File: src/rtl/stb_sampler.sv
// stb_sampler: samples a comparator on each rising edge of the strobe and counts
// hits and total samples over a programmed number of strobes. A start/done
// handshake hands the result to the calibration CPU.
// Optional strobe-gap watchdog: define STB_SAMPLER_TIMEOUT_EN. Without it there is
// no gap counter, timeout_o stays 0, and a missing strobe stalls the run until
// abort_i or arst_i.
module stb_sampler #(
   parameter int unsigned CNT_WIDTH      = 16,
   parameter int unsigned SYNC_STAGES    = 2,
   parameter int unsigned TIMEOUT_WIDTH  = 24,
   parameter int unsigned TIMEOUT_CYCLES = 1000000
) (
   input  logic                 clk_i,
   input  logic                 arst_i,
   input  logic                 start_i,
   input  logic                 abort_i,
   input  logic [CNT_WIDTH-1:0] n_samples_i,
   input  logic                 stb_i,
   input  logic                 cmp_i,
   output logic                 rdy_o,
   output logic                 busy_o,
   output logic                 done_o,
   output logic [CNT_WIDTH-1:0] hit_cnt_o,
   output logic [CNT_WIDTH-1:0] total_cnt_o,
   output logic                 timeout_o
);

   typedef enum logic [1:0] {StIdle, StArm, StCount, StDone} state_e;

   // Parameter legality, caught at elaboration
   if (SYNC_STAGES < 2) begin : g_bad_sync
      $error("stb_sampler: SYNC_STAGES must be at least 2");
   end
   if (64'(TIMEOUT_CYCLES) >= (64'd1 << TIMEOUT_WIDTH)) begin : g_bad_timeout
      $error("stb_sampler: TIMEOUT_CYCLES does not fit in TIMEOUT_WIDTH");
   end

   state_e                 state_q, state_d;
   logic [SYNC_STAGES-1:0] sync_q, sync_d;
   logic                   stb_q;
   logic [CNT_WIDTH-1:0]   n_req_q, n_req_d;
   logic [CNT_WIDTH-1:0]   hit_q, hit_d;
   logic [CNT_WIDTH-1:0]   total_q, total_d;
   logic [CNT_WIDTH-1:0]   total_inc;
   logic                   timeout_q, timeout_d;
   logic                   cmp_s;
   logic                   stb_rise;
   logic                   gap_clr;
   logic                   gap_expired;

   assign cmp_s     = sync_q[SYNC_STAGES-1];
   assign stb_rise  = stb_i & ~stb_q;
   assign total_inc = total_q + CNT_WIDTH'(1);

   // Shift the asynchronous comparator through the synchroniser chain
   always_comb begin
      sync_d = {sync_q[SYNC_STAGES-2:0], cmp_i};
   end

`ifdef STB_SAMPLER_TIMEOUT_EN
   localparam logic [TIMEOUT_WIDTH-1:0] GapLast = TIMEOUT_WIDTH'(TIMEOUT_CYCLES - 1);

   logic [TIMEOUT_WIDTH-1:0] gap_q, gap_d;

   // Gap counter: cleared on entering ARM and on every strobe edge, runs in ARM/COUNT
   always_comb begin
      gap_d = gap_q;
      if (gap_clr || stb_rise) begin
         gap_d = '0;
      end else if (state_q == StArm || state_q == StCount) begin
         gap_d = gap_q + TIMEOUT_WIDTH'(1);
      end
   end

   // Expires when this cycle would be the TIMEOUT_CYCLES-th without a strobe edge
   assign gap_expired = (gap_q == GapLast) && !stb_rise;

   // Watchdog counter register
   always_ff @(posedge clk_i or posedge arst_i) begin
      if (arst_i) begin
         gap_q <= '0;
      end else begin
         gap_q <= gap_d;
      end
   end
`else
   assign gap_expired = 1'b0;
`endif

   // Next-state and result-counter logic; abort beats a strobe edge, which beats the watchdog
   always_comb begin
      state_d   = state_q;
      n_req_d   = n_req_q;
      hit_d     = hit_q;
      total_d   = total_q;
      timeout_d = timeout_q;
      gap_clr   = 1'b0;
      unique case (state_q)
         StIdle: begin
            if (start_i) begin
               hit_d     = '0;
               total_d   = '0;
               timeout_d = 1'b0;
               if (n_samples_i == '0) begin
                  state_d = StDone;
               end else begin
                  n_req_d = n_samples_i;
                  gap_clr = 1'b1;
                  state_d = StArm;
               end
            end
         end
         StArm: begin
            // A strobe already high at start must fall before it can be counted
            if (abort_i) begin
               state_d = StIdle;
            end else if (!stb_i) begin
               state_d = StCount;
            end else if (gap_expired) begin
               timeout_d = 1'b1;
               state_d   = StDone;
            end
         end
         StCount: begin
            if (abort_i) begin
               state_d = StIdle;
            end else if (stb_rise) begin
               total_d = total_inc;
               hit_d   = hit_q + CNT_WIDTH'(cmp_s);
               if (total_inc == n_req_q) begin
                  state_d = StDone;
               end
            end else if (gap_expired) begin
               timeout_d = 1'b1;
               state_d   = StDone;
            end
         end
         StDone: begin
            state_d = StIdle;
         end
         default: begin
            state_d = StIdle;
         end
      endcase
   end

   // State, strobe history, synchroniser and result registers
   always_ff @(posedge clk_i or posedge arst_i) begin
      if (arst_i) begin
         state_q   <= StIdle;
         sync_q    <= '0;
         stb_q     <= 1'b0;
         n_req_q   <= '0;
         hit_q     <= '0;
         total_q   <= '0;
         timeout_q <= 1'b0;
      end else begin
         state_q   <= state_d;
         sync_q    <= sync_d;
         stb_q     <= stb_i;
         n_req_q   <= n_req_d;
         hit_q     <= hit_d;
         total_q   <= total_d;
         timeout_q <= timeout_d;
      end
   end

   // Status and result outputs decoded from registered state
   always_comb begin
      rdy_o       = (state_q == StIdle);
      busy_o      = (state_q == StArm) || (state_q == StCount);
      done_o      = (state_q == StDone);
      hit_cnt_o   = hit_q;
      total_cnt_o = total_q;
      timeout_o   = timeout_q;
   end

endmodule

File: config.mk
export PLATFORM = ihp-sg13g2
export DESIGN_NAME = stb_sampler
export DESIGN_NICKNAME = d
export VERILOG_FILES = /design/src/rtl/stb_sampler.sv
export SDC_FILE = /design/constraint.sdc
export NUM_CORES = 1
export LEC_CHECK = 0
export BUFFER_PORTS_ARGS = -buffer_cell sg13g2_buf_2
export CAP_MARGIN = 15
export CELL_PAD_IN_SITES_DETAIL_PLACEMENT = 0
export CELL_PAD_IN_SITES_GLOBAL_PLACEMENT = 1
export CORE_ASPECT_RATIO = 2
export CORE_MARGIN = 30
export CORE_UTILIZATION = 23
export DETAILED_ROUTE_END_ITERATION = 10
export HOLD_SLACK_MARGIN = 0.05
export PLACE_DENSITY = 0.45
export SLEW_MARGIN = 20
export SYNTH_ARGS = -nofsm -noshare
export SYNTH_HDL_FRONTEND = slang
export SYNTH_SLANG_ARGS = --single-unit
File: constraint.sdc
create_clock -name clk_i -period 2.7 [get_ports clk_i]
set_input_delay 0.81 -clock clk_i [delete_from_list [all_inputs] [get_ports clk_i]]
set_output_delay 0.81 -clock clk_i [all_outputs]
set_load 0.01 [all_outputs]
* Word-level counts from Yosys, hierarchy flattened
Index checks and enable logic that the tools add are counted.
Word-level totals: bits in latches 0, memory bits (read-only) 0, register bits 53, output and inout bits 36, RAM bits 0, logic and storage cells 43, memories kept 0
Cells by class: order comparisons 0, equal/unequal tests 10, div/mod/pow operators 0, mux-type cells 15, bitwise gates (word level) 3, add/subtract/negate cells 2, reduce and logical (&&, ||, !) cells 7, $mul 0, shift operators 0
Operators with widths (count):
- $mux W16 | 5
- $pmux W16 S2 | 2
- $add A16 B1 Y16 | 1
- $add A16 B1 Y16 const B | 1
- $eq A16 B16 Y1 | 1
- $logic_not A16 Y1 | 1
- $mux W2 | 7
- $ne A3 B3 Y1 const B | 3
- $pmux W2 S4 | 1
- $reduce_and A4 Y1 | 2
- $ne A2 B2 Y1 const B | 3
- $eq A2 B2 Y1 const B | 2
- $reduce_and A3 Y1 | 1
- $eq A2 B1 Y1 const B | 1
- $logic_not A2 Y1 | 1
- $not A1 Y1 | 2
- $reduce_bool A2 Y1 | 1
- $and A1 B1 Y1 | 1
- $logic_or A1 B1 Y1 | 1

* Logic depth before layout (Yosys ltp)
Gate-level depths: netlist (run 1).
depth in word-level cells 6, depth in mapped cells 8, depth with buffers taken out 6

* Worst setup path after synthesis (run 1)
Ideal clock, no wire load.
path kind input port to flip-flop, from input n_samples_i[3], to register n_req_q[5], library setup time 0.122 ns, arrival 1.637 ns, path slack 0.941 ns, stages on the path 5, path buffers 1, cells stage by stage nor4_1 -> nand4_1 -> nand2_1 -> buf_2 -> mux2_1
Between the ends: cells in the longest elaborated chain, start to end 3
RTL lines:
- start: declaration | line 17 | input logic [CNT_WIDTH-1:0] n_samples_i,
- $logic_not A16 Y1 | line 104 | if (n_samples_i == '0) begin
- $not A1 Y1 (no line)
- $reduce_and A3 Y1 (no line)
- end signal: assignment | line 161 | n_req_q <= n_req_d;
- end: declaration | line 41 | logic [CNT_WIDTH-1:0] n_req_q, n_req_d;
Every way passes these cells. A chain may end at the register's enable or synchronous reset.

* Final worst setup path (run 1)
from input stb_i, to register hit_q[6] (netlist: hit_cnt_o[6])
Between the ends: cells in the longest elaborated chain, start to end 3
RTL lines:
- start: declaration | line 18 | input logic stb_i,
- $and A1 B1 Y1 | line 52 | assign stb_rise = stb_i & ~stb_q;
- $ne A2 B2 Y1 (no line)
- $reduce_and A4 Y1 (no line)
- end signal: assignment | line 162 | hit_q <= hit_d;
- end: declaration | line 42 | logic [CNT_WIDTH-1:0] hit_q, hit_d;
Every way passes these cells.

==> results of run 1 <==
## path summary, 6_finish.rpt
kind / cells past startpoint / startpoint / endpoint
worst max-delay path: 8 / stb_i / hit_cnt_o[6]
worst min-delay path: 0 / sync_q[0] / sync_q[1]
worst max register to register: 6 / total_cnt_o[1] / state_q[0]
worst min register to register: 0 / sync_q[0] / sync_q[1]
max in group asynchronous: 4 / arst_i / state_q[0]
min in group asynchronous: 2 / arst_i / hit_cnt_o[13]
## synth_stat cells
| library cell | count | area share |
|---|---|---|
| nor2_2 | 1 | 0.0020 |
| nand2b_1 | 12 | 0.020 |
| a221oi_1 | 3 | 0.0079 |
| dfrbpq_1 | 53 | 0.47 |
| nor2_1 | 30 | 0.039 |
| or2_1 | 1 | 0.0016 |
| nand3_1 | 14 | 0.023 |
| inv_1 | 11 | 0.011 |
| and4_1 | 2 | 0.0053 |
| xnor2_1 | 10 | 0.026 |
| or3_1 | 1 | 0.0023 |
| a21oi_1 | 18 | 0.030 |
| buf_4 | 3 | 0.0079 |
| nand4_1 | 12 | 0.024 |
| mux2_2 | 2 | 0.0072 |
| o21ai_1 | 37 | 0.061 |
| buf_2 | 5 | 0.0082 |
| nor4_2 | 4 | 0.016 |
| mux2_1 | 19 | 0.062 |
| buf_1 | 10 | 0.013 |
| nor4_1 | 5 | 0.0099 |
| nor3_1 | 8 | 0.013 |
| xor2_1 | 15 | 0.039 |
| tielo | 1 | 0.0013 |
| a21o_1 | 5 | 0.012 |
| a22oi_1 | 1 | 0.0020 |
| nor2b_1 | 11 | 0.018 |
| and2_1 | 4 | 0.0066 |
| and3_1 | 5 | 0.012 |
| nand2_1 | 25 | 0.033 |
| or4_1 | 1 | 0.0026 |
| a21oi_2 | 1 | 0.0026 |
| or2_2 | 1 | 0.0020 |
| buf_8 | 1 | 0.0043 |
| nand3b_1 | 2 | 0.0046 |
## layer usage
metal / vias up / wire length, µm / track usage
Metal5: - / 0 / 0
Metal4: 0 / 421 / 0
Metal3: 52 / 5900 / 0.0593
Metal2: 1165 / 7250 / 0.104
Metal1: 1360 / - / -
## logic make-up (layout without fill, tap and decap cells)
kind of cell / after synthesis / in the layout / share of synthesized area
DFF: 53 / 53 / 0.470
muxes: 21 / 21 / 0.0697
other: 1 / 1 / 0.00131
AOI/OAI and AO/OA: 65 / 65 / 0.114
buffers and inverters: 30 / 110 / 0.0444
and+or+nand+nor: 139 / 139 / 0.234
xor gates and xnor gates: 25 / 25 / 0.0657
## layout make-up
type | count | area (µm²)
fillers | 1639 | 17200
multi-input cells | 250 | 2670
flip-flops and latches | 53 | 2600
repair buffers | 87 | 733
clock buffers | 9 | 212
inverters | 11 | 59.9
clock inverters | 3 | 16.3
tie cells | 1 | 7.26
## registers in the layout (all words and copies together), names as in the netlist
register	flops
sync_q	2
stb_q	1
total_cnt_o	16
hit_cnt_o	16
n_req_q	16
state_q	2
## stage by stage
step                hold WS (ns)  cell area [µm²]  std cells  total power, W  worst slack (ns)
floorplan                  0.184             5520        334         0.00137             0.754
global placement           0.192             6070        402         0.00146             0.466
detailed placement         0.189             6070        402         0.00146             0.448
CTS                        0.206             6300        414         0.00191             0.658
global route               0.210             6300        414         0.00198             0.585
finish                     0.204             6300        414         0.00189             0.719
## power by group
part	switching [W]	internal, W
logic	0.000108	0.000124
registers	0.0000488	0.00116
clock network	0.000198	0.000249
total	0.000355	0.00153
## worst max-delay path: stages
cell,delay (ns)
buf_2,0.06
nor2b_1,0.17
nand3_1,0.25
buf_1,0.20
a21oi_2,0.19
nand4_1,0.17
xor2_1,0.13
nor2_1,0.05
## placed cells by master (no fill, tap or decap), types with 8 or more instances in the layout
cell	count
a21oi_1	18
buf_1	31
buf_2	56
buf_8	9
dfrbpq_1	53
inv_1	14
mux2_1	19
nand2_1	25
nand2b_1	12
nand3_1	14
nand4_1	12
nor2_1	30
nor2b_1	11
nor3_1	8
o21ai_1	37
xnor2_1	10
xor2_1	15
==> flow_summary.html, run 1 <==
<table>
<tr><th>Metric</th><th>Value</th></tr>
<tr><th colspan="2">Route</th></tr>
<tr><td>Aggregate routed wire length</td><td>around 14000 µm</td></tr>
<tr><td>Total number of vias</td><td>~2600</td></tr>
<tr><td>DRT antenna net count</td><td>0</td></tr>
<tr><td>Total iterations of the first detailed-routing run</td><td>4</td></tr>
<tr><td>Detailed router's first-iteration violation count</td><td>127</td></tr>
<tr><td>Detailed-route wire length per cell</td><td>roughly 33 µm</td></tr>
<tr><td>Ratio of routed vias to standard cells</td><td>slightly above 6</td></tr>
<tr><td>Count of unresolved DRC violations after routing</td><td>0</td></tr>
<tr><th colspan="2">Clocking</th></tr>
<tr><td>Total CTS buffers</td><td>9</td></tr>
<tr><td>TritonCTS clock tree</td><td>built</td></tr>
<tr><td>Total of hold buffers inserted after clock tree synthesis</td><td>0</td></tr>
<tr><td>Cell at the root of the clock tree</td><td>buf_8</td></tr>
<tr><td>CTS sink count</td><td>53</td></tr>
<tr><td>Setup repair bufs after CTS</td><td>0</td></tr>
<tr><td>Clock H-tree levels</td><td>3</td></tr>
<tr><td>Buffer levels on the longest clock path</td><td>2</td></tr>
<tr><td>Clock insertion delay at the later pin of the skew report</td><td>0.18 ns</td></tr>
<tr><td>Post-CTS resize count</td><td>0</td></tr>
<tr><td>Clock-pin slew reported for the worst setup and hold paths after clock tree synthesis</td><td>0.03 ns</td></tr>
<tr><th colspan="2">Floorplanning</th></tr>
<tr><td>Effective utilization at floorplan</td><td>0.235</td></tr>
<tr><td>Core footprint</td><td>roughly 23000 µm²</td></tr>
<tr><td>Ports</td><td>between 50 and 60</td></tr>
<tr><td>Width of the chip</td><td>~170 µm</td></tr>
<tr><td>Number of placement rows</td><td>57</td></tr>
<tr><td>Tap cells</td><td>0</td></tr>
<tr><td>Y dimension of the die</td><td>~280 µm</td></tr>
<tr><td>Full die area</td><td>roughly 47000 µm²</td></tr>
<tr><th colspan="2">GRT</th></tr>
<tr><td>Antenna violations before repair</td><td>0</td></tr>
<tr><td>Maximum number of pins on one net before global-route repair</td><td>9</td></tr>
<tr><td>Vias in the first global route</td><td>around 2600</td></tr>
<tr><td>Global-route congestion overflow total</td><td>0</td></tr>
<tr><td>First-pass GRT wire length</td><td>about 20000 µm</td></tr>
<tr><td>GRT Resource Usage Total</td><td>0.0396</td></tr>
<tr><th colspan="2">Power</th></tr>
<tr><td>Static leakage</td><td>1090 nW</td></tr>
<tr><td>Power density relative to cell area</td><td>between 200 and 300 nW/µm²</td></tr>
<tr><td>Highest ir drop seen on vdd</td><td>about 2000 µV</td></tr>
<tr><th colspan="2">Timing</th></tr>
<tr><td>Number of max-fanout violations in the final report</td><td>0</td></tr>
<tr><td>Fraction of the cycle the final worst path needs</td><td>0.734</td></tr>
<tr><td>Achievable Freq</td><td>505 MHz</td></tr>
<tr><td>Final setup violation count</td><td>0</td></tr>
<tr><td>Headroom to the max-slew limit</td><td>0.849</td></tr>
<tr><td>Slew of the pin with the lowest slew margin</td><td>0.379 ns</td></tr>
<tr><td>Final max-slew violation count</td><td>0</td></tr>
<tr><td>Unrepaired setup endpoints after global routing</td><td>false</td></tr>
<tr><td>Final min period</td><td>slightly below 2 ns</td></tr>
<tr><td>Endpoints failing hold</td><td>0</td></tr>
<tr><td>Clock tree skew after final layout</td><td>0.00226 ns</td></tr>
<tr><td>Setup_tns</td><td>0 ns</td></tr>
<tr><th colspan="2">Synthesis</th></tr>
<tr><td>Number of nets in the synthesized netlist</td><td>~360</td></tr>
<tr><td>Summed instance area of the synthesized netlist</td><td>5520 µm²</td></tr>
<tr><td>Total of flip-flops plus latches after synthesis</td><td>53</td></tr>
<tr><td>Synthesized instance count</td><td>334</td></tr>
<tr><td>Count of distinct cell types in the synthesized netlist</td><td>35</td></tr>
<tr><td>Proportion of synthesized chip area in sequential cells</td><td>0.470</td></tr>
<tr><td>Number of warning messages in the yosys log</td><td>1</td></tr>
<tr><td>Synth Area per Inst</td><td>16.5 µm²</td></tr>
<tr><th colspan="2">Finish</th></tr>
<tr><td>Net count, final</td><td>roughly 440</td></tr>
<tr><td>Antenna cells</td><td>0</td></tr>
<tr><td>Share of post-route cells with drive strength above 1</td><td>0.179</td></tr>
<tr><td>Layout-stage area growth over the synthesis result</td><td>14.1%</td></tr>
<tr><td>Finished Core Util</td><td>0.268</td></tr>
<tr><th colspan="2">Setup path</th></tr>
<tr><td>Max Fanout on Critical Path</td><td>7</td></tr>
<tr><td>Element type at the critical path end</td><td>register</td></tr>
<tr><td>Type of the setup path with the least slack</td><td>in -&gt; reg</td></tr>
<tr><td>Register-to-register path setup slack</td><td>roughly 0.74 ns</td></tr>
<tr><td>Launching element type of the critical path</td><td>primary input</td></tr>
<tr><td>Critical Path RT</td><td>~2.8 ns</td></tr>
<tr><td>Arrival time of the worst setup path</td><td>slightly above 2 ns</td></tr>
<tr><th colspan="2">Place</th></tr>
<tr><td>Port Buf Inserts</td><td>between 50 and 60</td></tr>
<tr><td>Post-detail-place hpwl</td><td>roughly 11000 µm</td></tr>
<tr><td>Final weighted congestion in routability-driven placement</td><td>around 0.52</td></tr>
<tr><th colspan="2">Flow run</th></tr>
<tr><td>Count of maximum capacitance violations</td><td>0</td></tr>
<tr><th colspan="2">Status</th></tr>
<tr><td>Status</td><td>completed</td></tr>
<tr><th colspan="2">Hold path</th></tr>
<tr><td>Worst Hold Class</td><td>reg -&gt; reg</td></tr>
</table>
(Power assumes the default switching activity.)
==> run 2, diff against run 1 <==
--- a/config.mk
+++ b/config.mk
@@ -14,7 +14,7 @@
 export CORE_UTILIZATION = 23
 export DETAILED_ROUTE_END_ITERATION = 10
 export HOLD_SLACK_MARGIN = 0.05
-export PLACE_DENSITY = 0.45
+export PLACE_DENSITY = 0.46
 export SLEW_MARGIN = 20
 export SYNTH_ARGS = -nofsm -noshare
 export SYNTH_HDL_FRONTEND = slang
==> constraint.sdc (replaced) <==
create_clock -name clk_i -period 1.8 [get_ports clk_i]
set_input_delay 0.54 -clock clk_i [delete_from_list [all_inputs] [get_ports clk_i]]
set_output_delay 0.54 -clock clk_i [all_outputs]
set_load 0.01 [all_outputs]
==> run 2 against run 1 <==
Compared with the run above:
- non-clock buffer count increased by 14
- die area unchanged
- routed wire length down 0.52%
==> flow_summary.html, run 2 (same netlist as run 1, synthesis figures left out) <==
<table>
<tr><th>Metric</th><th>Value</th></tr>
<tr><th colspan="2">Setup path</th></tr>
<tr><td>Launching element type of the critical path</td><td>register (was primary input)</td></tr>
<tr><td>Total number of cells along the worst setup path</td><td>8 (unchanged)</td></tr>
<tr><td>Delay contributed by the slowest stage of the critical path</td><td>0.23 ns (was 0.25 ns)</td></tr>
<tr><td>Worst reg-to-reg path cell count</td><td>8 (was 6)</td></tr>
<tr><td>Arrival time of the worst setup path</td><td>1.66 ns (was 2.04 ns)</td></tr>
<tr><td>Worst setup path end</td><td>state_q[0] (was hit_cnt_o[6])</td></tr>
<tr><td>Type of the setup path with the least slack</td><td>reg -&gt; reg (was in -&gt; reg)</td></tr>
<tr><td>Cell breakdown of the critical path</td><td>nand4_1 -&gt; buf_4 -&gt; nor4_2 -&gt; mux2_2 -&gt; or4_1 -&gt; nor4_1 -&gt; buf_1 -&gt; a21o_1 (was buf_2 -&gt; nor2b_1 -&gt; nand3_1 -&gt; buf_1 -&gt; a21oi_2 -&gt; nand4_1 -&gt; xor2_1 -&gt; nor2_1)</td></tr>
<tr><td>Max Fanout on Critical Path</td><td>8 (was 7)</td></tr>
<tr><td>Number of buffer and inverter stages on the critical path</td><td>2 (unchanged)</td></tr>
<tr><td>Element type at the critical path end</td><td>register (unchanged)</td></tr>
<tr><td>Register-to-register path setup slack</td><td>0.20 ns (was 0.74 ns)</td></tr>
<tr><td>Critical path's top delay family</td><td>simple AND/OR/NAND/NOR gates (unchanged)</td></tr>
<tr><td>RR Startpoint</td><td>total_cnt_o[0] (was total_cnt_o[1])</td></tr>
<tr><td>Library cell contributing the largest single delay on the critical path</td><td>mux2_2 (was nand3_1)</td></tr>
<tr><td>Endpoint of the worst-slack reg-to-reg timing path</td><td>state_q[0] (unchanged)</td></tr>
<tr><td>Critical Path RT</td><td>1.86 ns (was 2.76 ns)</td></tr>
<tr><td>CP startpoint</td><td>total_cnt_o[0] (was stb_i)</td></tr>
<tr><th colspan="2">Power</th></tr>
<tr><td>Static leakage</td><td>1080 nW (was 1090 nW)</td></tr>
<tr><td>Highest ir drop seen on vdd</td><td>4720 µV (was 2050 µV)</td></tr>
<tr><td>Power density relative to cell area</td><td>436 nW/µm² (was 300 nW/µm²)</td></tr>
<tr><th colspan="2">Route</th></tr>
<tr><td>Detailed router's first-iteration violation count</td><td>99 (was 127)</td></tr>
<tr><td>Aggregate routed wire length</td><td>13500 µm (was 13600 µm)</td></tr>
<tr><td>DRT antenna net count</td><td>0 (unchanged)</td></tr>
<tr><td>Total number of vias</td><td>2620 (was 2577)</td></tr>
<tr><td>Total iterations of the first detailed-routing run</td><td>4 (unchanged)</td></tr>
<tr><td>Detailed-route wire length per cell</td><td>31.6 µm (was 32.8 µm)</td></tr>
<tr><td>Count of unresolved DRC violations after routing</td><td>0 (unchanged)</td></tr>
<tr><td>Ratio of routed vias to standard cells</td><td>6.12 (was 6.22)</td></tr>
<tr><th colspan="2">Clocking</th></tr>
<tr><td>Total of hold buffers inserted after clock tree synthesis</td><td>0 (unchanged)</td></tr>
<tr><td>TritonCTS clock tree</td><td>built (unchanged)</td></tr>
<tr><td>Clock insertion delay at the later pin of the skew report</td><td>0.18 ns (about the same)</td></tr>
<tr><td>Cell at the root of the clock tree</td><td>buf_8 (unchanged)</td></tr>
<tr><td>CTS sink count</td><td>53 (unchanged)</td></tr>
<tr><td>Post-CTS resize count</td><td>0 (unchanged)</td></tr>
<tr><td>Clock H-tree levels</td><td>3 (unchanged)</td></tr>
<tr><td>Clock-pin slew reported for the worst setup and hold paths after clock tree synthesis</td><td>0.03 ns (about the same)</td></tr>
<tr><td>Total CTS buffers</td><td>9 (unchanged)</td></tr>
<tr><td>Buffer levels on the longest clock path</td><td>2 (unchanged)</td></tr>
<tr><td>Setup repair bufs after CTS</td><td>0 (unchanged)</td></tr>
<tr><th colspan="2">Timing</th></tr>
<tr><td>Setup_tns</td><td>0 ns (unchanged)</td></tr>
<tr><td>Fraction of the cycle the final worst path needs</td><td>0.889</td></tr>
<tr><td>Endpoints failing hold</td><td>0 (unchanged)</td></tr>
<tr><td>Final setup violation count</td><td>0 (unchanged)</td></tr>
<tr><td>Final min period</td><td>approximately 1.6 ns</td></tr>
<tr><td>Achievable Freq</td><td>between 600 and 700 MHz</td></tr>
<tr><td>Worst Slack Setup Final</td><td>0.201 ns (was 0.719 ns)</td></tr>
<tr><td>Final max-slew violation count</td><td>0 (unchanged)</td></tr>
<tr><td>Unrepaired setup endpoints after global routing</td><td>false (unchanged)</td></tr>
<tr><td>Headroom to the max-slew limit</td><td>0.869 (was 0.849)</td></tr>
<tr><td>Clock tree skew after final layout</td><td>0.00372 ns (was 0.00226 ns)</td></tr>
<tr><td>Number of max-fanout violations in the final report</td><td>0 (unchanged)</td></tr>
<tr><td>Slew of the pin with the lowest slew margin</td><td>0.328 ns (was 0.379 ns)</td></tr>
<tr><th colspan="2">GRT</th></tr>
<tr><td>Global-route congestion overflow total</td><td>0 (unchanged)</td></tr>
<tr><td>Antenna violations before repair</td><td>0 (unchanged)</td></tr>
<tr><td>Vias in the first global route</td><td>2601 (was 2596)</td></tr>
<tr><td>GRT Resource Usage Total</td><td>0.0390 (was 0.0396)</td></tr>
<tr><td>First-pass GRT wire length</td><td>19500 µm (was 19800 µm)</td></tr>
<tr><td>Maximum number of pins on one net before global-route repair</td><td>9 (unchanged)</td></tr>
<tr><th colspan="2">Place</th></tr>
<tr><td>Number of cells after detailed placement</td><td>416 (was 402)</td></tr>
<tr><td>Port Buf Inserts</td><td>56 (unchanged)</td></tr>
<tr><td>Post-detail-place hpwl</td><td>11100 µm (about the same)</td></tr>
<tr><td>Worst slack at placement</td><td>0.0885 ns (was 0.448 ns)</td></tr>
<tr><td>Final weighted congestion in routability-driven placement</td><td>0.523 (was 0.522)</td></tr>
<tr><th colspan="2">Finish</th></tr>
<tr><td>Layout-stage area growth over the synthesis result</td><td>18.2% (was 14.1%)</td></tr>
<tr><td>Non-filler instance count after layout</td><td>428 (was 414)</td></tr>
<tr><td>Net count, final</td><td>449 (was 435)</td></tr>
<tr><td>Share of post-route cells with drive strength above 1</td><td>0.199 (was 0.179)</td></tr>
<tr><td>Leading cell type in the layout, fill and taps excluded</td><td>buf_2 (unchanged)</td></tr>
<tr><td>Antenna cells</td><td>0 (unchanged)</td></tr>
<tr><td>Commonest cells after routing, fill and taps aside</td><td>62 x buf_2, 53 x dfrbpq_1, 37 x o21ai_1 (was 56 x buf_2, 53 x dfrbpq_1, 37 x o21ai_1)</td></tr>
<tr><th colspan="2">Status</th></tr>
<tr><td>Status</td><td>completed (unchanged)</td></tr>
<tr><th colspan="2">Floorplanning</th></tr>
<tr><td>Effective utilization at floorplan</td><td>0.235 (unchanged)</td></tr>
<tr><td>Tap cells</td><td>0 (unchanged)</td></tr>
<tr><td>Full die area</td><td>47300 µm² (unchanged)</td></tr>
<tr><td>Y dimension of the die</td><td>279 µm (unchanged)</td></tr>
<tr><td>Width of the chip</td><td>170 µm (unchanged)</td></tr>
<tr><td>Number of placement rows</td><td>57 (unchanged)</td></tr>
<tr><td>Core footprint</td><td>23500 µm² (unchanged)</td></tr>
<tr><td>Ports</td><td>58 (unchanged)</td></tr>
<tr><th colspan="2">Hold path</th></tr>
<tr><td>Worst Hold Class</td><td>reg -&gt; reg (unchanged)</td></tr>
<tr><th colspan="2">Flow run</th></tr>
<tr><td>Count of maximum capacitance violations</td><td>0 (unchanged)</td></tr>
</table>
[run 2: cell count changes in the layout (fill, tap and decap cells not counted), sizes merged]
cell / delta
buf: +14
[run 2: how the worst min path moves through the flow]
stage / slack [ns] / depth (start not counted) / startpoint / endpoint
5_1_grt: 0.20 / 0 / sync_q[0] / sync_q[1]
3_5_place_dp: 0.19 / 0 / sync_q[0] / sync_q[1]
4_1_cts: 0.20 / 0 / sync_q[0] / sync_q[1]
6_report: 0.20 / 0 / sync_q[0] / sync_q[1]
2_1_floorplan: 0.18 / 0 / sync_q[0] / sync_q[1]
3_3_place_gp: 0.19 / 0 / sync_q[0] / sync_q[1]
[run 2: final cells by class]
class / instances / area, µm²
clock buffers: 9 / 212
clock inverters: 3 / 16.3
fillers: 1630 / 17000
inverters: 11 / 59.9
multi-input cells: 250 / 2670
flip-flops and latches: 53 / 2600
tie cells: 1 / 7.26
repair buffers: 101 / 962
[run 2: stage by stage]
| stage | utilization | total power [W] | hold slack [ns] | instance area, µm² |
|---|---|---|---|---|
| final | 0.278 | 0.00285 | 0.203 | 6520 |
| after global routing | 0.278 | 0.00297 | 0.204 | 6520 |
| after CTS | 0.278 | 0.00289 | 0.201 | 6520 |
| after detailed placement | 0.268 | 0.00222 | 0.185 | 6300 |
| after global placement | 0.268 | 0.00221 | 0.191 | 6300 |
| after floorplan | - | 0.00206 | 0.184 | 5520 |
[run 2: metal layers]
metal	track usage	vias to the layer above	wire length (µm)	share of wire
Metal1	-	1386	-	-
Metal2	0.101	1198	7100	0.53
Metal3	0.0587	36	5960	0.44
Metal4	0.000856	0	450	0.033
Metal5	0	-	0	0
[run 2: report_power, final]
group / internal, W / switching [W]
logic: 0.000216 / 0.000163
clock network: 0.000373 / 0.000286
registers: 0.00174 / 0.0000716
total: 0.00233 / 0.000521
==> run 3, diff against run 2 <==
--- a/config.mk
+++ b/config.mk
@@ -14,7 +14,7 @@
 export CORE_UTILIZATION = 23
 export DETAILED_ROUTE_END_ITERATION = 10
 export HOLD_SLACK_MARGIN = 0.05
-export PLACE_DENSITY = 0.46
+export PLACE_DENSITY_LB_ADDON = 0.12
 export SLEW_MARGIN = 20
 export SYNTH_ARGS = -nofsm -noshare
 export SYNTH_HDL_FRONTEND = slang
==> run 3 against run 2 <==
Compared with the run above:
- clock power rose by 2%
- routed wire length rose by 2.4%
- maximum frequency rose by 3.7%
- count of clock-buffer cells in the layout did not move
- critical path depth did not move
- sequential power barely moved
- critical path type unchanged
- highest routed layer unchanged
==> flow_summary.html, run 3 (same netlist as run 1, synthesis figures left out) <==
<table>
<tr><th>Metric</th><th>Value</th></tr>
<tr><th colspan="2">Status</th></tr>
<tr><td>Status</td><td>completed (unchanged)</td></tr>
<tr><th colspan="2">Route</th></tr>
<tr><td>Aggregate routed wire length</td><td>13800 µm (was 13500 µm)</td></tr>
<tr><td>Highest Signal Layer</td><td>Metal4 (unchanged)</td></tr>
<tr><td>Ratio of routed vias to standard cells</td><td>6.13 (was 6.12)</td></tr>
<tr><td>Count of unresolved DRC violations after routing</td><td>0 (unchanged)</td></tr>
<tr><td>Total iterations of the first detailed-routing run</td><td>4 (unchanged)</td></tr>
<tr><td>Detailed-route wire length per cell</td><td>32.5 µm (was 31.6 µm)</td></tr>
<tr><td>Amount of wire on Metal4 after detailed routing</td><td>79 µm (was 450 µm)</td></tr>
<tr><td>DRT antenna net count</td><td>0 (unchanged)</td></tr>
<tr><td>Detailed router's first-iteration violation count</td><td>128 (was 99)</td></tr>
<tr><td>Metal3 wirelength from detailed routing</td><td>5980 µm (was 5960 µm)</td></tr>
<tr><td>Metal2 Wirelength</td><td>7760 µm (was 7100 µm)</td></tr>
<tr><td>Total number of vias</td><td>2612 (was 2620)</td></tr>
<tr><th colspan="2">Floorplanning</th></tr>
<tr><td>Core footprint</td><td>23500 µm² (unchanged)</td></tr>
<tr><td>Full die area</td><td>47300 µm² (unchanged)</td></tr>
<tr><td>Number of placement rows</td><td>57 (unchanged)</td></tr>
<tr><td>Y dimension of the die</td><td>279 µm (unchanged)</td></tr>
<tr><td>Width of the chip</td><td>170 µm (unchanged)</td></tr>
<tr><td>Effective utilization at floorplan</td><td>0.235 (unchanged)</td></tr>
<tr><td>Tap cells</td><td>0 (unchanged)</td></tr>
<tr><td>Ports</td><td>58 (unchanged)</td></tr>
<tr><th colspan="2">Setup path</th></tr>
<tr><td>Worst reg-to-reg path cell count</td><td>8 (unchanged)</td></tr>
<tr><td>Launching element type of the critical path</td><td>register (unchanged)</td></tr>
<tr><td>Type of the setup path with the least slack</td><td>reg -&gt; reg (unchanged)</td></tr>
<tr><td>RR Startpoint</td><td>total_cnt_o[1] (was total_cnt_o[0])</td></tr>
<tr><td>Max Fanout on Critical Path</td><td>8 (unchanged)</td></tr>
<tr><td>Arrival time of the worst setup path</td><td>1.61 ns (was 1.66 ns)</td></tr>
<tr><td>Worst setup path end</td><td>state_q[0] (unchanged)</td></tr>
<tr><td>Element type at the critical path end</td><td>register (unchanged)</td></tr>
<tr><td>CP startpoint</td><td>total_cnt_o[1] (was total_cnt_o[0])</td></tr>
<tr><td>Endpoint of the worst-slack reg-to-reg timing path</td><td>state_q[0] (unchanged)</td></tr>
<tr><td>Register-to-register path setup slack</td><td>0.26 ns (was 0.20 ns)</td></tr>
<tr><td>Critical Path RT</td><td>1.87 ns (was 1.86 ns)</td></tr>
<tr><th colspan="2">Hold path</th></tr>
<tr><td>Critical hold path startpoint</td><td>sync_q[0] (unchanged)</td></tr>
<tr><td>Worst Hold Class</td><td>reg -&gt; reg (unchanged)</td></tr>
<tr><th colspan="2">Timing</th></tr>
<tr><td>Worst Slack Setup Final</td><td>0.257 ns (was 0.201 ns)</td></tr>
<tr><td>Achievable Freq</td><td>648 MHz (was 625 MHz)</td></tr>
<tr><td>Endpoints failing hold</td><td>0 (unchanged)</td></tr>
<tr><td>Clock tree skew after final layout</td><td>0.00312 ns (was 0.00372 ns)</td></tr>
<tr><td>Fraction of the cycle the final worst path needs</td><td>0.857 (was 0.889)</td></tr>
<tr><td>Number of max-fanout violations in the final report</td><td>0 (unchanged)</td></tr>
<tr><td>Final setup violation count</td><td>0 (unchanged)</td></tr>
<tr><td>Setup_tns</td><td>0 ns (unchanged)</td></tr>
<tr><td>Final min period</td><td>1.54 ns (was 1.60 ns)</td></tr>
<tr><td>Slew of the pin with the lowest slew margin</td><td>0.327 ns (was 0.328 ns)</td></tr>
<tr><td>Unrepaired setup endpoints after global routing</td><td>false (unchanged)</td></tr>
<tr><td>Headroom to the max-slew limit</td><td>0.869 (about the same)</td></tr>
<tr><td>Final max-slew violation count</td><td>0 (unchanged)</td></tr>
<tr><th colspan="2">GRT</th></tr>
<tr><td>Vias in the first global route</td><td>2621 (was 2601)</td></tr>
<tr><td>Maximum number of pins on one net before global-route repair</td><td>9 (unchanged)</td></tr>
<tr><td>Global-route congestion overflow total</td><td>0 (unchanged)</td></tr>
<tr><td>GRT Resource Usage Total</td><td>0.0406 (was 0.0390)</td></tr>
<tr><td>Antenna violations before repair</td><td>0 (unchanged)</td></tr>
<tr><td>First-pass GRT wire length</td><td>20100 µm (was 19500 µm)</td></tr>
<tr><th colspan="2">Flow run</th></tr>
<tr><td>Count of maximum capacitance violations</td><td>0 (unchanged)</td></tr>
<tr><th colspan="2">Finish</th></tr>
<tr><td>Fill cells</td><td>1634 (was 1630)</td></tr>
<tr><td>Footprint of the flip-flops and latches</td><td>2600 µm² (unchanged)</td></tr>
<tr><td>Antenna cells</td><td>0 (unchanged)</td></tr>
<tr><td>Non-filler instance count after layout</td><td>426 (was 428)</td></tr>
<tr><td>Multi-input combinational cell area</td><td>2670 µm² (unchanged)</td></tr>
<tr><td>Share of post-route cells with drive strength above 1</td><td>0.192 (was 0.199)</td></tr>
<tr><td>Layout-stage area growth over the synthesis result</td><td>16.3% (was 18.2%)</td></tr>
<tr><td>Net count, final</td><td>447 (was 449)</td></tr>
<tr><td>Leading cell type in the layout, fill and taps excluded</td><td>buf_2 (unchanged)</td></tr>
<tr><td>Finished Cell Area</td><td>6420 µm² (was 6520 µm²)</td></tr>
<tr><td>Finished Core Util</td><td>0.273 (was 0.278)</td></tr>
<tr><td>Commonest cells after routing, fill and taps aside</td><td>62 x buf_2, 53 x dfrbpq_1, 37 x o21ai_1 (unchanged)</td></tr>
<tr><th colspan="2">Place</th></tr>
<tr><td>Placed cell areas</td><td>6190 µm² (was 6300 µm²)</td></tr>
<tr><td>Post-detail-place hpwl</td><td>11400 µm (was 11100 µm)</td></tr>
<tr><td>Port Buf Inserts</td><td>56 (unchanged)</td></tr>
<tr><td>Number of cells after detailed placement</td><td>414 (was 416)</td></tr>
<tr><td>Worst slack at placement</td><td>0.0733 ns (was 0.0885 ns)</td></tr>
<tr><td>Final weighted congestion in routability-driven placement</td><td>0.521 (was 0.523)</td></tr>
<tr><th colspan="2">Power</th></tr>
<tr><td>Power density relative to cell area</td><td>442 nW/µm² (was 436 nW/µm²)</td></tr>
<tr><td>Portion of total power attributed to the clock network</td><td>0.237 (was 0.232)</td></tr>
<tr><td>Switching power summed over all nets</td><td>0.000537 W (was 0.000521 W)</td></tr>
<tr><td>Share of total power consumed by net switching</td><td>0.189 (was 0.183)</td></tr>
<tr><td>Internal power of the cells</td><td>0.00230 W (was 0.00233 W)</td></tr>
<tr><td>Portion of total power attributed to sequential cells</td><td>0.638 (was 0.635)</td></tr>
<tr><td>Combinational fraction of design power</td><td>0.125 (was 0.133)</td></tr>
<tr><td>Highest ir drop seen on vdd</td><td>5280 µV (was 4720 µV)</td></tr>
<tr><td>Static leakage</td><td>1090 nW (was 1080 nW)</td></tr>
<tr><th colspan="2">Clocking</th></tr>
<tr><td>Clock insertion delay at the later pin of the skew report</td><td>0.18 ns (about the same)</td></tr>
<tr><td>Total of hold buffers inserted after clock tree synthesis</td><td>0 (unchanged)</td></tr>
<tr><td>Total CTS buffers</td><td>9 (unchanged)</td></tr>
<tr><td>CTS sink count</td><td>53 (unchanged)</td></tr>
<tr><td>Setup repair bufs after CTS</td><td>0 (unchanged)</td></tr>
<tr><td>Clock H-tree levels</td><td>3 (unchanged)</td></tr>
<tr><td>Buffer levels on the longest clock path</td><td>2 (unchanged)</td></tr>
<tr><td>Post-CTS resize count</td><td>0 (unchanged)</td></tr>
<tr><td>Clock-pin slew reported for the worst setup and hold paths after clock tree synthesis</td><td>0.03 ns (about the same)</td></tr>
<tr><td>TritonCTS clock tree</td><td>built (unchanged)</td></tr>
<tr><td>Cell at the root of the clock tree</td><td>buf_8 (unchanged)</td></tr>
</table>
run 3: cell types whose count changed in the layout (fill, tap and decap cells not counted):
cell | previous run | this run
buf_16 | 2 | 0
buf_1 | 34 | 35
buf_8 | 11 | 10
run 3: how the worst min path moves through the flow:
stage | slack [ns] | depth (start not counted) | endpoint
after CTS | 0.21 | 0 | sync_q[1]
after global routing | 0.22 | 0 | sync_q[1]
after detailed placement | 0.19 | 0 | sync_q[1]
final | 0.20 | 0 | sync_q[1]
after floorplan | 0.18 | 0 | sync_q[1]
after global placement | 0.19 | 0 | sync_q[1]
run 3: final cells by class:
| cell class | count | share of cell area |
|---|---|---|
| Clock inverter | 3 | 0.00254 |
| Multi-Input combinational cell | 250 | 0.416 |
| Tie cell | 1 | 0.00113 |
| Inverter | 11 | 0.00933 |
| Sequential cell | 53 | 0.405 |
| Clock buffer | 9 | 0.0331 |
| Timing Repair Buffer | 99 | 0.133 |
run 3: power groups by stage:
stage | combinational, W | clock, W | sequential (W)
finish | 0.000355 | 0.000673 | 0.00181
global route | 0.000395 | 0.000740 | 0.00183
CTS | 0.000360 | 0.000697 | 0.00182
detailed placement | 0.000359 | 0 | 0.00183
global placement | 0.000359 | 0 | 0.00183
floorplan | 0.000255 | 0 | 0.00181
run 3: stage by stage:
| step | power [W] | hold WS [ns] |
|---|---|---|
| final | 0.00284 | 0.201 |
| after global routing | 0.00296 | 0.216 |
| after CTS | 0.00287 | 0.207 |
| after detailed placement | 0.00219 | 0.191 |
| after global placement | 0.00219 | 0.191 |
| after floorplan | 0.00206 | 0.184 |
run 3: routing by layer:
layer,GRT usage,up-vias
Metal2,0.108,1193
Metal4,0,0
Metal3,0.0599,26
Metal1,-,1393
Metal5,0,-
run 3: critical path, stage by stage (launching register included):
cell and delay, ns:
dfrbpq_1 0.18, buf_1 0.15, and4_1 0.31, a21oi_1 0.15
o21ai_1 0.11, nand4_1 0.17, nor4_1 0.16, buf_1 0.10
a21o_1 0.09
